**config.mk**
```make
export PLATFORM = asap7
export DESIGN_NAME = rr_arbiter8
export DESIGN_NICKNAME = d
export VERILOG_FILES = /design/src/rtl/rr_arbiter8.sv
export SDC_FILE = /design/constraint.sdc
export NUM_CORES = 1
export LEC_CHECK = 0
export ABC_AREA = 1
export BUFFER_PORTS_ARGS = -buffer_cell BUFx3_ASAP7_75t_R
export CORE_ASPECT_RATIO = 0.8
export CORE_UTILIZATION = 59
export CORNER = TC
export DETAILED_ROUTE_END_ITERATION = 7
export PLACE_DENSITY = 0.91
export REMOVE_ABC_BUFFERS = 1
export SYNTH_ARGS = -nofsm -noshare
export SYNTH_HDL_FRONTEND = slang
export SYNTH_SLANG_ARGS = --single-unit
```
**constraint.sdc**
```tcl
# times in ps, capacitances in fF
create_clock -name clk_i -period 1100 [get_ports clk_i]
set_input_delay 165 -clock clk_i [delete_from_list [all_inputs] [get_ports clk_i]]
set_output_delay 165 -clock clk_i [all_outputs]
set_load 1 [all_outputs]
```
**src/rtl/rr_arbiter8.sv**
```systemverilog
// Eight-source round-robin arbiter with a single registered output slot.
// Rotating priority, valid/ready backpressure, and a count of delivered items.
module rr_arbiter8 #(
    parameter int WIDTH = 16
) (
    input  logic             clk_i,
    input  logic             rst_i,
    input  logic [7:0]       req_i,
    input  logic [WIDTH-1:0] data_0_i,
    input  logic [WIDTH-1:0] data_1_i,
    input  logic [WIDTH-1:0] data_2_i,
    input  logic [WIDTH-1:0] data_3_i,
    input  logic [WIDTH-1:0] data_4_i,
    input  logic [WIDTH-1:0] data_5_i,
    input  logic [WIDTH-1:0] data_6_i,
    input  logic [WIDTH-1:0] data_7_i,
    output logic [7:0]       gnt_o,
    input  logic             ready_i,
    output logic             valid_o,
    output logic [WIDTH-1:0] data_o,
    output logic [2:0]       sel_o,
    output logic [15:0]      count_o
);

    typedef enum logic {
        EMPTY = 1'b0,
        FULL  = 1'b1
    } state_e;

    state_e           state_q, state_d;
    logic [2:0]       ptr_q, ptr_d;
    logic [WIDTH-1:0] data_q, data_d;
    logic [2:0]       sel_q, sel_d;
    logic [15:0]      count_q, count_d;

    logic [WIDTH-1:0] src [8];
    logic             win_found;
    logic [2:0]       win_idx;
    logic [2:0]       cand;
    logic             slot_free;
    logic             accept;
    logic             drain;

    assign src[0] = data_0_i;
    assign src[1] = data_1_i;
    assign src[2] = data_2_i;
    assign src[3] = data_3_i;
    assign src[4] = data_4_i;
    assign src[5] = data_5_i;
    assign src[6] = data_6_i;
    assign src[7] = data_7_i;

    // First requester found scanning ptr, ptr+1, ... with 3-bit wrap.
    always_comb begin
        win_found = 1'b0;
        win_idx   = '0;
        cand      = '0;
        for (int unsigned i = 0; i < 8; i++) begin
            cand = ptr_q + 3'(i);
            if (!win_found && req_i[cand]) begin
                win_found = 1'b1;
                win_idx   = cand;
            end
        end
    end

    assign slot_free = (state_q == EMPTY) | ready_i;
    assign accept    = slot_free & win_found & ~rst_i;
    assign drain     = (state_q == FULL) & ready_i;

    always_ff @(posedge clk_i or posedge rst_i) begin
        if (rst_i) begin
            state_q <= EMPTY;
        end else begin
            state_q <= state_d;
        end
    end

    always_comb begin
        state_d = state_q;
        case (state_q)
            EMPTY:   if (accept) state_d = FULL;
            FULL:    if (ready_i && !win_found) state_d = EMPTY;
            default: state_d = EMPTY;
        endcase
    end

    always_comb begin
        valid_o = (state_q == FULL);
        gnt_o   = accept ? (8'(1) << win_idx) : '0;
        data_o  = data_q;
        sel_o   = sel_q;
        count_o = count_q;
    end

    // Slot payload and priority move only on a grant; the counter only on a handoff.
    always_comb begin
        ptr_d   = ptr_q;
        data_d  = data_q;
        sel_d   = sel_q;
        count_d = count_q;
        if (accept) begin
            ptr_d  = win_idx + 3'd1;
            data_d = src[win_idx];
            sel_d  = win_idx;
        end
        if (drain) begin
            count_d = count_q + 16'd1;
        end
    end

    always_ff @(posedge clk_i or posedge rst_i) begin
        if (rst_i) begin
            ptr_q   <= '0;
            data_q  <= '0;
            sel_q   <= '0;
            count_q <= '0;
        end else begin
            ptr_q   <= ptr_d;
            data_q  <= data_d;
            sel_q   <= sel_d;
            count_q <= count_d;
        end
    end

endmodule

```
==> flow_metrics.tcl, run 1 <==
set metrics [dict create \
    syn_area_per_cell_um2 0.1294 \
    hold_depth 2 \
    relSlewSlack 0.1978 \
    cts_tree "done" \
    clock-sinks 39 \
    cts_resized 0 \
    worstMarginPinSlew_ps 256.7 \
    layout_commonest_cell "BUFx3" \
    numCtsBuffers 5 \
    criticalPathCategory "reg -> out" \
    ff_latch_area_um2 14.78 \
    die_w_um 15.18 \
    clk_pin_slew_ps 27 \
    ys.flop_type "DFFASRHQNx1" \
    multi_input_area_um2 57.50 \
    dp.final_hpwl_mm 1.464 \
    hold_violations 0 \
    die-height_um 12.55 \
    avgViaCountPerCell 7.276 \
    cts_buffer_depth 2 \
    core_region_area_um2 134.6 \
    ff2ff_path_depth 16 \
    grt.overflow.total 0 \
    final_cell_mix "BUFx3 (185), OAI21x1 (113), AOI21x1 (87)" \
    place_congestion 0.5575 \
    final_cell_area_um2 96.94 \
    start_kind "flip-flop" \
    drive_gt1_frac 0.3224 \
    fin_nets 960 \
    syn-cell-area_um2 82.04 \
    fin_skew_ps 3.649 \
    drcViolationCount 0 \
    cts_hold_buf 0 \
    initial_core_util 0.6094 \
    critPathArrivalTime_ps 723 \
    cap_violations 0 \
    finalCriticalPeriod_ps 888.1 \
    drv_slew 0 \
    grt_max_degree 66 \
    finalSetupViolCount 0 \
    io_buffers 182 \
    fin_crit_sh 0.8074 \
    htreeDepth 2 \
    drt_first_pass_iters 5 \
    drtAntennaViolNets 0 \
    synth-async-reset-ratio 1.000 \
    end_kind "output pin" \
    whs_ps 71.07 \
    cts-root-buf "BUFx4" \
    ys_types 38 \
    postCtsSetupRepairBufs 0 \
    crit_fanout 65 \
    die_area_um2 190.5 \
    postPlaceCellArea_um2 96.14 \
    yosysWarnings 1 \
    first_iter_violations 120 \
    fmax_mhz 1126 \
    wl_per_cell_um 2.095 \
    yosys_register_bits 39 \
    n_fill_cell 644 \
    diodes 0 \
    ys_seq_area_frac 0.1802 \
    syn_to_final_growth_pct 18.16 \
    syn_inst 634 \
    grt_setup_unrepaired "no" \
    vias 6534 \
    grt_pass1_wl_mm 3.060 \
    worst_hold_path_type "reg -> reg" \
    rows 38 \
    status "complete, no violations" \
    num_io_pins 183 \
    wl_mm 1.881 \
    track_usage 0.1202 \
    worst_ep_required_time_ps 935 \
    grt_pass1_vias 6535 \
    insertion_delay_ps 59 \
]
==> critical path: stages, from the launching register on <==
cell	delay, ps
DFFASRHQNx1	136
INVx1	90
AOI21x1	38
OAI21x1	24
NAND2x2	32
NOR3x2	28
NAND3x2	31
NOR2x2	19
NAND2x1	19
NOR3x1	17
BUFx6f	49
NOR2x1	39
INVx1	28
NAND2x1	26
INVx1	20
NAND2x1	22
INVx1	15
BUFx3	20
==> flip-flops by register name, indices dropped and copies added (netlist names) <==
register	flops
count_o	16
data_o	16
ptr_q	3
sel_o	3
valid_o	1
==> per-layer routing <==
metal,up-vias,wire length [um],GRT usage
M3,454,965,0.2523
M5,0,116,0.04323
M2,3491,606,0.2498
M4,135,192,0.03944
M6,0,0,0
M7,-,0,0
M1,2454,-,-
==> logic make-up after synthesis <==
| logic type | count (synthesis) | share of synthesized area |
|---|---|---|
| simple gates | 242 | 0.3593 |
| compound gates | 219 | 0.3083 |
| buf+inv | 116 | 0.1184 |
| flops | 39 | 0.1802 |
| xor+xnor | 17 | 0.03323 |
| other cells | 1 | 0.0005331 |
==> final timing paths <==
check | start | to | slack, ps
setup / recovery | ptr_q[1] | gnt_o[3] | 212
hold / removal | sel_o[1] | sel_o[1] | 71
setup reg to reg | ptr_q[1] | data_o[8] | 369
hold reg to reg | sel_o[1] | sel_o[1] | 71
max in group asynchronous | rst_i | count_o[5] | 873
min in group asynchronous | rst_i | ptr_q[1] | 129
==> synth_stat cells, drive strengths merged (2+ instances only) <==
| cell | instances | area, um2 |
|---|---|---|
| OAI21 | 113 | 13.18 |
| OR3 | 3 | 0.2624 |
| AO21 | 9 | 0.7873 |
| NAND3 | 88 | 14.51 |
| AOI22 | 2 | 0.2916 |
| AOI21 | 87 | 10.15 |
| AND3 | 12 | 1.166 |
| NOR2 | 50 | 4.607 |
| AND4 | 2 | 0.2041 |
| XNOR2 | 2 | 0.3208 |
| BUF | 47 | 6.546 |
| NOR3 | 5 | 1.196 |
| INV | 69 | 3.164 |
| NAND2 | 60 | 5.540 |
| OR2 | 5 | 0.4374 |
| XOR2 | 15 | 2.406 |
| DFFASRHQN | 39 | 14.78 |
| AND2 | 16 | 1.458 |
| OA21 | 5 | 0.5103 |
==> metrics by stage <==
stage | setup WS (ps) | util | setup TNS, ps | cells
2_1_floorplan | -56.69 | - | -277.6 | 625
3_3_place_gp | 285.9 | 0.7141 | 0 | 890
3_5_place_dp | 269.2 | 0.7141 | 0 | 890
4_1_cts | 202.6 | 0.7201 | 0 | 898
5_1_grt | 181.8 | 0.7201 | 0 | 898
6_report | 211.9 | 0.7201 | 0 | 898
==> area by class of cell <==
cell class / instances / share of cell area
Multi-Input combinational cell: 478 / 0.5932
Tap cell: 76 / 0.02286
Inverter: 69 / 0.03264
Sequential cell: 39 / 0.1525
Timing Repair Buffer: 189 / 0.1730
Clock buffer: 5 / 0.005264
Tie cell: 39 / 0.01760
Clock inverter: 3 / 0.003008
Power of run 1 is left out: the tool's default activity adds up to more than one toggle a clock period on the data nets, which glitch-free logic cannot reach.
==> run 2: changes to the inputs <==
--- a/config.mk
+++ b/config.mk
@@ -8,10 +8,10 @@
 export ABC_AREA = 1
 export BUFFER_PORTS_ARGS = -buffer_cell BUFx3_ASAP7_75t_R
 export CORE_ASPECT_RATIO = 0.8
-export CORE_UTILIZATION = 59
+export CORE_UTILIZATION = 50
 export CORNER = TC
 export DETAILED_ROUTE_END_ITERATION = 7
-export PLACE_DENSITY = 0.91
+export PLACE_DENSITY = 0.83
 export REMOVE_ABC_BUFFERS = 1
 export SYNTH_ARGS = -nofsm -noshare
 export SYNTH_HDL_FRONTEND = slang
==> constraint.sdc (replaced) <==
# times in ps, capacitances in fF
create_clock -name clk_i -period 750 [get_ports clk_i]
set_input_delay 112.5 -clock clk_i [delete_from_list [all_inputs] [get_ports clk_i]]
set_output_delay 112.5 -clock clk_i [all_outputs]
set_load 1 [all_outputs]
==> run 2 against run 1 <==
Net effect: routed wire length up 0.43%; first-iteration DRC count down 0.83%; clock-buffer cell count up 1; global-route usage down 1.4 points; utilization down 11 points; die area up 15%; worst setup slack worse by 190 ps; non-clock buffer count up 10; cell count up 2.0%; critical path type unchanged; sequential share of layout area down 0.19 points.
==> flow_metrics.tcl, run 2 (synthesized netlist as in run 1, its figures left out) <==
set metrics [dict create \
    clock-sinks 39 \
    drtAntennaViolNets 0 \
    ff2ff_path_depth 14 \
    drt_first_pass_iters 4 \
    fin_util 0.6074 \
    layout_commonest_cell "BUFx3" \
    hold_violations 0 \
    die_area_um2 219.6 \
    initial_core_util 0.5075 \
    die-height_um 13.46 \
    num_io_pins 183 \
    grt_pass1_vias 6109 \
    start_kind "flip-flop" \
    rows 42 \
    status "complete, no violations" \
    n_fill_cell 836 \
    fin_skew_ps 3.060 \
    worst_ep_required_time_ps 638 \
    hold_depth 1 \
    worst_hold_path_type "reg -> reg" \
    drcViolationCount 0 \
    htreeDepth 2 \
    relSlewSlack 0.08777 \
    fin_nets 970 \
    clk_pin_slew_ps 24 \
    cts_tree "done" \
    cts_buffer_depth 2 \
    cts_hold_buf 0 \
    grt.overflow.total 0 \
    criticalPathCategory "reg -> out" \
    wl_mm 1.889 \
    place_congestion 0.5815 \
    diodes 0 \
    vias 6495 \
    critPathArrivalTime_ps 612 \
    cap_violations 0 \
    grt_max_degree 65 \
    crit_fanout 30 \
    final_cell_mix "BUFx3 (195), OAI21x1 (113), AOI21x1 (87)" \
    postPlaceCellArea_um2 96.93 \
    end_kind "output pin" \
    fin_crit_sh 0.9655 \
    worstMarginPinSlew_ps 291.9 \
    grt_setup_unrepaired "no" \
    syn_to_final_growth_pct 19.69 \
    track_usage 0.1065 \
    first_iter_violations 119 \
    finalCriticalPeriod_ps 724.1 \
    die_w_um 16.32 \
    drv_slew 0 \
    insertion_delay_ps 57 \
    numCtsBuffers 5 \
    ff_latch_area_um2 14.78 \
    cts-root-buf "BUFx4" \
    fmax_mhz 1381 \
    wl_per_cell_um 2.062 \
    multi_input_area_um2 57.56 \
    drive_gt1_frac 0.3329 \
    io_buffers 182 \
    grt_pass1_wl_mm 3.026 \
    dp.final_hpwl_mm 1.510 \
    core_region_area_um2 161.7 \
    avgViaCountPerCell 7.091 \
    final_cell_area_um2 98.20 \
    finalSetupViolCount 0 \
]
==> run 2: path summary, 6_finish.rpt <==
path                               start    endpoint  slack [ps]
worst max-delay path            ptr_q[0]    gnt_o[6]          26
worst min-delay path            ptr_q[0]    ptr_q[0]          63
worst max register to register  ptr_q[0]   data_o[4]         116
worst min register to register  ptr_q[0]    ptr_q[0]          63
max in group asynchronous          rst_i   data_o[9]         573
min in group asynchronous          rst_i  data_o[10]          77
==> run 2: metrics by stage <==
step | hold slack [ps] | TNS (ps) | instances | setup slack, ps
2_1_floorplan | 69.31 | -6766 | 625 | -354.2
3_3_place_gp | 61.48 | 0 | 905 | 85.17
4_1_cts | 61.89 | 0 | 913 | 14.27
6_report | 62.73 | 0 | 916 | 25.86
5_1_grt | 65.71 | 0 | 916 | 1.402
3_5_place_dp | 62.76 | 0 | 905 | 81.27
==> run 2: area by class of cell <==
cell class / count / area share
Clock buffer: 6 / 0.007275
Clock inverter: 2 / 0.001782
Inverter: 69 / 0.03237
Multi-Input combinational cell: 478 / 0.5862
Sequential cell: 39 / 0.1506
Tap cell: 84 / 0.02494
Tie cell: 39 / 0.01737
Timing Repair Buffer: 199 / 0.1795
==> run 2: what timing repair did <==
item,4_1_cts,5_1_grt
resized for setup,0,5
hold endpoints to repair,0,0
setup buffers,0,3
setup endpoints to repair,0,8
==> run 2: per-layer routing <==
layer / wire, um / vias to the layer above / global-route usage
M5: 94 / 0 / 0.03113
M7: 0 / - / 0
M2: 685 / 3450 / 0.2506
M6: 0 / 0 / 0
M1: - / 2473 / -
M3: 810 / 476 / 0.1844
M4: 298 / 96 / 0.05962
==> run 2: worst max-delay path: stages, from the launching register on <==
cell	delay, ps
DFFASRHQNx1	71
BUFx4f	47
XNOR2x2	66
NAND2x1	27
AOI21x1	14
NOR2x1	29
NOR3x2	28
NAND3x2	31
NOR3x2	28
AO221x1	45
BUFx4	58
NOR2x2	39
AND2x2	30
BUFx3	17
Power of run 2 is left out for the same reason.
==> run 3: changes to the inputs <==
--- a/config.mk
+++ b/config.mk
@@ -5,13 +5,13 @@
 export SDC_FILE = /design/constraint.sdc
 export NUM_CORES = 1
 export LEC_CHECK = 0
-export ABC_AREA = 1
+export ABC_AREA = 0
 export BUFFER_PORTS_ARGS = -buffer_cell BUFx3_ASAP7_75t_R
 export CORE_ASPECT_RATIO = 0.8
-export CORE_UTILIZATION = 50
+export CORE_UTILIZATION = 46
 export CORNER = TC
 export DETAILED_ROUTE_END_ITERATION = 7
-export PLACE_DENSITY = 0.83
+export PLACE_DENSITY = 0.82
 export REMOVE_ABC_BUFFERS = 1
 export SYNTH_ARGS = -nofsm -noshare
 export SYNTH_HDL_FRONTEND = slang
==> run 3 against run 2 <==
Net effect: sequential share of layout area grew 4.8 points; highest routed layer unchanged; cell count shrank 23%; fmax shrank 0.59%; global-route usage grew 0.52 points; sequential cell count is the same; critical path type unchanged; first-iteration DRC count grew 29%.
==> flow_metrics.tcl, run 3 <==
set metrics [dict create \
    postPlaceCellArea_um2 73.60 \
    start_kind "flip-flop" \
    die-height_um 11.86 \
    cts_resized 0 \
    highest_layer "M5" \
    synth_largest_area_cell "DFFASRHQNx1" \
    path_cells "INVx1 > XNOR2x2 > OR3x1 > OA21x2 > OA211x2 > OR4x1 > OA211x2 > NOR2x1 > AND2x2 > BUFx3" \
    fin_skew_ps 2.946 \
    drive_gt1_frac 0.4811 \
    wl_m4_um 238 \
    syn_to_final_growth_pct 32.97 \
    cts_hold_buf 0 \
    syn-cell-area_um2 55.90 \
    dp.final_hpwl_mm 1.278 \
    hold_violations 0 \
    drt_first_pass_iters 4 \
    relSlewSlack 0.5434 \
    synth-async-reset-ratio 1.000 \
    criticalPathCategory "reg -> out" \
    wl_m3_um 707 \
    clock-sinks 39 \
    netlist.area_leader.share 0.2645 \
    finalSetupViolCount 0 \
    drv_slew 0 \
    crit_top_cell "OA211x2" \
    wl_per_cell_um 2.213 \
    crit_buf_inv 2 \
    worst_hold_path_type "reg -> reg" \
    worst_ep_required_time_ps 638 \
    core_region_area_um2 119.1 \
    ys_seq_area_frac 0.2645 \
    synth_most_common_cell "AO22x1" \
    fin_crit_sh 0.9712 \
    n_fill_cell 629 \
    final_cell_mix "BUFx3 (188), AO22x1 (62), INVx1 (51)" \
    ys_types 31 \
    worstMarginPinSlew_ps 146.1 \
    insertion_delay_ps 57 \
    initial_core_util 0.4692 \
    yosys_register_bits 39 \
    grt_pass1_wl_mm 2.467 \
    grt_setup_unrepaired "no" \
    critPathArrivalTime_ps 616 \
    cts_tree "done" \
    tns_ps 0 \
    grt_pass1_vias 5199 \
    die_area_um2 169.9 \
    layout_commonest_cell "BUFx3" \
    cap_violations 0 \
    track_usage 0.1116 \
    io_buffers 182 \
    syn_inst 431 \
    status "complete, no violations" \
    die_w_um 14.32 \
    final_cell_area_um2 74.33 \
    postCtsSetupRepairBufs 0 \
    ys.flop_type "DFFASRHQNx1" \
    drt-m2-wl_um 512 \
    diodes 0 \
    rows 36 \
    syn_area_per_cell_um2 0.1297 \
    cts-root-buf "BUFx4" \
    drcViolationCount 0 \
    num_io_pins 183 \
    crit_fanout 23 \
    vias 5298 \
    clk_pin_slew_ps 23 \
    place_congestion 0.5894 \
    cts_buffer_depth 2 \
    htreeDepth 2 \
    slowest_delay_ps 102 \
    first_iter_violations 153 \
    cp_top_family "simple AND/OR/NAND/NOR gates" \
    numCtsBuffers 5 \
    critical_path.slowest_cell "DFFASRHQNx1" \
    grt.overflow.total 0 \
    wl_mm 1.567 \
    finalCriticalPeriod_ps 728.4 \
    synthTopCellsByCount "AO22x1 (62), INVx1 (51), DFFASRHQNx1 (39)" \
    avgViaCountPerCell 7.483 \
    ys_top_cells_by_area "DFFASRHQNx1 (26%), AO22x1 (15%), OA211x2 (6.1%)" \
    fmax_mhz 1373 \
    grt_max_degree 42 \
    fin_nets 774 \
    yosysWarnings 1 \
    drtAntennaViolNets 0 \
    end_kind "output pin" \
]
run 3: cell types whose count changed in the layout (fill, tap and decap cells not counted), sizes merged, moves of 28 or more:
| cell | change |
|---|---|
| NAND3 | -88 |
| AOI21 | -85 |
| NOR2 | -42 |
| OAI21 | -106 |
| NAND2 | -43 |
| AO22 | +62 |
| OA211 | +28 |
run 3: kinds of logic (layout without fill, tap and decap cells):
family                    count (synthesis)  in the layout  share of synthesized area
AOI/OAI and AO/OA                       167            167                     0.3845
and+or+nand+nor                         127            127                     0.2167
buffers and inverters                    80            247                    0.08477
DFF                                      39             39                     0.2645
xor gates and xnor gates                 17             17                    0.04877
other                                     1             39                  0.0007825
run 3: tightest hold or removal path, cell delays in order (launching register included):
cell         delay (ps)
DFFASRHQNx1          55
INVx1                11
AO21x1               22
run 3: cell type report:
cell class	instances	area (um2)	area share
flip-flops and latches	39	14.78	0.1989
multi-input cells	311	36.33	0.4888
repair buffers	188	16.45	0.2213
clock inverters	2	0.1458	0.001962
well taps	72	2.100	0.02825
tie cells	39	1.706	0.02295
clock buffers	6	0.5832	0.007846
inverters	51	2.231	0.03001
run 3: worst paths after layout:
kind,startpoint,endpoint,slack [ps],cells after the start
worst max-delay path,ptr_q[2],gnt_o[7],22,10
worst min-delay path,sel_o[0],sel_o[0],71,2
worst max register to register,ptr_q[2],data_o[8],176,10
worst min register to register,sel_o[0],sel_o[0],71,2
max in group asynchronous,rst_i,data_o[4],621,3
min in group asynchronous,rst_i,valid_o,94,3
run 3: per-stage QoR:
step | hold WS [ps] | setup slack, ps | util | std cells
3_3_place_gp | 71.39 | 100.4 | 0.6177 | 700
3_5_place_dp | 71.35 | 89.74 | 0.6177 | 700
4_1_cts | 70.96 | 25.56 | 0.6238 | 708
6_report | 71.10 | 21.56 | 0.6238 | 708
2_1_floorplan | 71.70 | 87.73 | - | 440
5_1_grt | 75.21 | 0.8023 | 0.6238 | 708
run 3: metal layers:
layer | up-vias | track usage
M1 | 1986 | -
M5 | 0 | 0.03550
M3 | 468 | 0.2198
M7 | - | 0
M2 | 2737 | 0.2369
M4 | 107 | 0.05511
M6 | 0 | 0
Power of run 3 is left out for the same reason.
